`config.mk`:
```
export PLATFORM = ihp-sg13g2
export DESIGN_NAME = serial_comparator
export DESIGN_NICKNAME = d
export VERILOG_FILES = /design/src/rtl/serial_comparator.sv
export SDC_FILE = /design/constraint.sdc
export NUM_CORES = 1
export LEC_CHECK = 0
export ABC_AREA = 1
export BUFFER_PORTS_ARGS = -buffer_cell sg13g2_buf_1
export CORE_AREA = 18 18 81 84
export DETAILED_ROUTE_END_ITERATION = 10
export DIE_AREA = 0 0 99 102
export GPL_TIMING_DRIVEN = 0
export PLACE_DENSITY = 0.65
export SLEW_MARGIN = 20
export SYNTH_ARGS = -nofsm -noshare
export SYNTH_HDL_FRONTEND = slang
export SYNTH_SLANG_ARGS = --single-unit
```
`constraint.sdc`:
```
create_clock -name clk -period 1.3 [get_ports clk]
set_clock_uncertainty 0.05 [all_clocks]
set_input_delay 0.195 -clock clk [delete_from_list [all_inputs] [get_ports clk]]
set_output_delay 0.195 -clock clk [all_outputs]
set_load 0.005 [all_outputs]
```
`src/rtl/serial_comparator.sv`:
```
// Bit-serial unsigned magnitude comparator: one bit per clock, MSB first, over WIDTH cycles.
// Produces a registered one-hot gt/eq/ls result with a single-cycle done pulse.
module serial_comparator #(
   parameter int WIDTH = 4
) (
   input  logic             clk,
   input  logic             rst,
   input  logic             start,
   input  logic [WIDTH-1:0] a,
   input  logic [WIDTH-1:0] b,
   output logic             busy,
   output logic             done,
   output logic             a_gt_b,
   output logic             a_eq_b,
   output logic             a_ls_b
);

   localparam int CNT_W = $clog2(WIDTH);

   typedef enum logic {
      IDLE  = 1'b0,
      SHIFT = 1'b1
   } state_t;

   state_t state, state_nxt;

   logic [WIDTH-1:0] sa, sb;
   logic [CNT_W-1:0] cnt;
   logic             dec;
   logic             gt_f, ls_f;

   logic             load, last;
   logic             differ;
   logic             gt_nxt, ls_nxt;

   always_ff @(posedge clk) begin
      if (rst) state <= IDLE;
      else     state <= state_nxt;
   end

   always_comb begin
      state_nxt = state;
      load      = 1'b0;
      last      = 1'b0;
      case (state)
         IDLE: begin
            if (start) begin
               load      = 1'b1;
               state_nxt = SHIFT;
            end
         end
         SHIFT: begin
            if (cnt == '0) begin
               last      = 1'b1;
               state_nxt = IDLE;
            end
         end
         default: state_nxt = IDLE;
      endcase
   end

   // The first differing bit pair (from the MSB) decides; once decided, flags are frozen.
   assign differ = ~dec & (sa[WIDTH-1] ^ sb[WIDTH-1]);
   assign gt_nxt = differ ? sa[WIDTH-1] : gt_f;
   assign ls_nxt = differ ? sb[WIDTH-1] : ls_f;

   always_ff @(posedge clk) begin
      if (rst) begin
         sa     <= '0;
         sb     <= '0;
         cnt    <= '0;
         dec    <= 1'b0;
         gt_f   <= 1'b0;
         ls_f   <= 1'b0;
         done   <= 1'b0;
         a_gt_b <= 1'b0;
         a_eq_b <= 1'b0;
         a_ls_b <= 1'b0;
      end else begin
         done <= 1'b0;
         if (load) begin
            sa   <= a;
            sb   <= b;
            cnt  <= CNT_W'(WIDTH - 1);
            dec  <= 1'b0;
            gt_f <= 1'b0;
            ls_f <= 1'b0;
         end else if (state == SHIFT) begin
            sa   <= {sa[WIDTH-2:0], 1'b0};
            sb   <= {sb[WIDTH-2:0], 1'b0};
            cnt  <= cnt - CNT_W'(1);
            dec  <= dec | differ;
            gt_f <= gt_nxt;
            ls_f <= ls_nxt;
            // Last bit's contribution is folded in via gt_nxt/ls_nxt.
            if (last) begin
               a_gt_b <= gt_nxt;
               a_ls_b <= ls_nxt;
               a_eq_b <= ~(gt_nxt | ls_nxt);
               done   <= 1'b1;
            end
         end
      end
   end

   assign busy = (state == SHIFT);

endmodule

```
==> load_flow_metrics.sql <==
INSERT INTO impl_metrics (metric_group, metric, value, unit) VALUES
('worst_setup_path', 'critical_path.n_buffers_inverters', '3', ''),
('timing', 'setup_tns', '0', 'ns'),
('floorplan', 'ioPinCount', '16', ''),
('global_routing', 'grt_start_max_net_pins', '9', ''),
('layout', 'reg_top3', 'sa x4, sb x4, cnt x2', ''),
('layout', 'drive_gt1_frac', '0.111', ''),
('worst_setup_path', 'arrival', '0.93', 'ns'),
('timing', 'finalSetupViolations', '0', ''),
('worst_setup_path', 'slowest_cell_on_the_critical_path', 'sg13g2_dfrbpq_1', ''),
('status', 'outcome', 'finished clean', ''),
('worst_setup_path', 'crit_fanout', '8', ''),
('layout', 'layout.area.seq', '882', 'µm²'),
('layout', 'area_growth', '20.8', '%'),
('worst_setup_path', 'timing.critical_path.to', 'sa[2]', ''),
('layout', 'layout.nets', '137', ''),
('clock_network', 'insertion_delay', '0.19', 'ns'),
('logic_synthesis', 'synth.most_common_cell', 'sg13g2_dfrbpq_1', ''),
('worst_setup_path', 'worstSetupStartpoint', 'busy', ''),
('layout', 'num-fill-cells', '264', ''),
('clock_network', 'cts.reportedPaths.clkPinSlew', '0.05', 'ns'),
('worst_setup_path', 'cp_num_cells', '5', ''),
('routing', 'route.vias.total', '626', ''),
('logic_synthesis', 'synth_largest_area_cell', 'sg13g2_dfrbpq_1', ''),
('logic_synthesis', 'synth_cell_types', '21', ''),
('clock_network', 'cts.hold.buffers_added', '0', ''),
('floorplan', 'floorplan.initialDensity', '0.373', ''),
('worst_setup_path', 'worst_path_dominant_cell_family', 'buffers and inverters', ''),
('logic_synthesis', 'synth-main-ff-cell', 'sg13g2_dfrbpq_1', ''),
('logic_synthesis', 'synth.ff_latch_count', '18', ''),
('timing', 'slew-limit-headroom', '0.910', ''),
('layout', 'layoutNonFillerInstCount', '126', ''),
('layout', 'multi_input_comb_area', '524', 'µm²'),
('placement', 'place.detailed.hpwl', '1820', 'µm'),
('hold_path', 'worst_hold_path_type', 'in2reg', ''),
('routing', 'aggregate_routed_wire_length', '2330', 'µm'),
('pwr', 'finalPower', '1.10', 'mW'),
('placement', 'dp.cells', '119', ''),
('logic_synthesis', 'sequential_area_share_after_synthesis', '0.590', ''),
('pwr', 'ir_worst_vdd', '0.00341', 'V'),
('routing', 'metal2_length', '1210', 'µm'),
('timing', 'layout_min_cycle_time', '0.919', 'ns'),
('run', 'drv_cap', '0', ''),
('worst_setup_path', 'terminus_of_the_critical_flop_to_flop_path', 'sa[2]', ''),
('routing', 'metal3WireLength', '1090', 'µm'),
('clock_network', 'cts_made_buffers', '5', ''),
('placement', 'port_buffers', '15', ''),
('routing', 'drtPass1Iterations', '3', ''),
('clock_network', 'cts-htree-levels', '2', ''),
('pwr', 'power.density_cell_area', '610', 'mW/mm²'),
('worst_setup_path', 'reg2reg_depth', '5', ''),
('global_routing', 'antenna_found_initial', '0', ''),
('routing', 'detail-route-antenna-nets', '0', ''),
('logic_synthesis', 'yosys-top-cells-count', 'sg13g2_dfrbpq_1 (18), sg13g2_a21oi_1 (8), sg13g2_nor2_1 (8), sg13g2_nand2_1 (7)', ''),
('timing', 'clock.fmax', '1090', 'MHz'),
('global_routing', 'globalRouteTotalUtil', '0.0359', ''),
('clock_network', 'clock_tree.buffer_depth', '2', ''),
('clock_network', 'cts_tree', 'done', ''),
('timing', 'max_fanout_violation_count', '0', ''),
('floorplan', 'floorplan.die.width', '99', 'µm'),
('worst_setup_path', 'worstPathCellList', 'buf_8, buf_2, buf_1, a221oi_1, nor2_1', ''),
('timing', 'max_slew.worst_pin.slew', '0.226', 'ns'),
('clock_network', 'clock_sink_count', '18', ''),
('timing', 'drv_slew', '0', ''),
('global_routing', 'grt_first_pass_wirelength', '3900', 'µm'),
('floorplan', 'design.core.area', '0.00401', 'mm²'),
('routing', 'drt-initial-drc-count', '52', ''),
('routing', 'detail_route.drc_violations', '0', ''),
('global_routing', 'vias_in_the_first_global_route', '674', ''),
('timing', 'finalCritPeriodShare', '0.707', ''),
('timing', 'rsz0062_at_grt', 'false', ''),
('routing', 'post_drt_via_cell_ratio', '4.97', '');
[cell families after synthesis]
group,count (synthesis),synth area share
and+or+nand+nor,32,0.188
buffers and inverters,10,0.0546
other,1,0.00485
xor gates and xnor gates,1,0.00971
DFF,18,0.590
AOI/OAI and AO/OA,22,0.153
[report_power, final]
| group | internal, mW | switching, mW |
|---|---|---|
| Clock | 0.0809 | 0.119 |
| Sequential | 0.789 | 0.0138 |
| Combinational | 0.0407 | 0.0580 |
| Total | 0.911 | 0.190 |
[placed cells by master, fill, tap and decap left out]
cell             netlist  routed
sg13g2_buf_8           1       1
sg13g2_nor3_2          1       1
sg13g2_a221oi_1        4       4
sg13g2_a22oi_1         4       4
sg13g2_inv_1           5       7
sg13g2_nand3_1         4       4
sg13g2_buf_2           1       6
sg13g2_nand2_2         1       1
sg13g2_inv_2           2       2
sg13g2_nand3b_1        1       1
sg13g2_tiehi           1      18
sg13g2_nand2_1         7       7
sg13g2_buf_1           1      19
sg13g2_xor2_1          1       1
sg13g2_dfrbpq_1       18      18
sg13g2_o21ai_1         6       6
sg13g2_nor2_2          3       3
sg13g2_nor2_1          8       8
sg13g2_a21oi_1         8       8
sg13g2_nor3_1          1       1
sg13g2_nor2b_1         6       6
[stage by stage]
step | hold WS, ns | utilization | worst slack, ns | area [µm²]
after CTS | 0.130 | 0.450 | 0.361 | 1810
final | 0.135 | 0.450 | 0.381 | 1810
after global placement | 0.235 | 0.431 | 0.357 | 1730
after floorplan | 0.220 | - | 0.504 | 1620
after global routing | 0.126 | 0.450 | 0.284 | 1810
after detailed placement | 0.235 | 0.436 | 0.369 | 1750
[tightest hold or removal path, delay by kind of cell]
family	cells	cell delay [ns]
AO/OA/AOI/OAI	1	0.06
buffers and inverters	1	0.05
AND/OR/NAND/NOR	1	0.04
[worst min path at each step]
stage | start | cells past startpoint | endpoint | slack (ns)
2_1_floorplan | dec | 2 | dec | 0.22
3_3_place_gp | a_ls_b | 2 | a_ls_b | 0.23
3_5_place_dp | dec | 2 | dec | 0.24
4_1_cts | b[2] | 3 | sb[2] | 0.13
5_1_grt | a[0] | 3 | sa[0] | 0.13
6_report | b[2] | 3 | sb[2] | 0.13
[layer usage]
metal,GRT usage,part of all wire
Metal2,0.0879,0.52
Metal3,0.0583,0.47
Metal4,0,0.0086
Metal5,0,0
[layout make-up]
cell class / count / area share
inverter: 7 / 0.0231
timing repair buffer: 18 / 0.0724
buffer: 3 / 0.0221
sequential: 18 / 0.488
clock buffer: 5 / 0.0251
clock inverter: 2 / 0.00603
multi-input combinational: 55 / 0.290
tie: 18 / 0.0724
No activity file was read; power rests on OpenSTA's default activity.
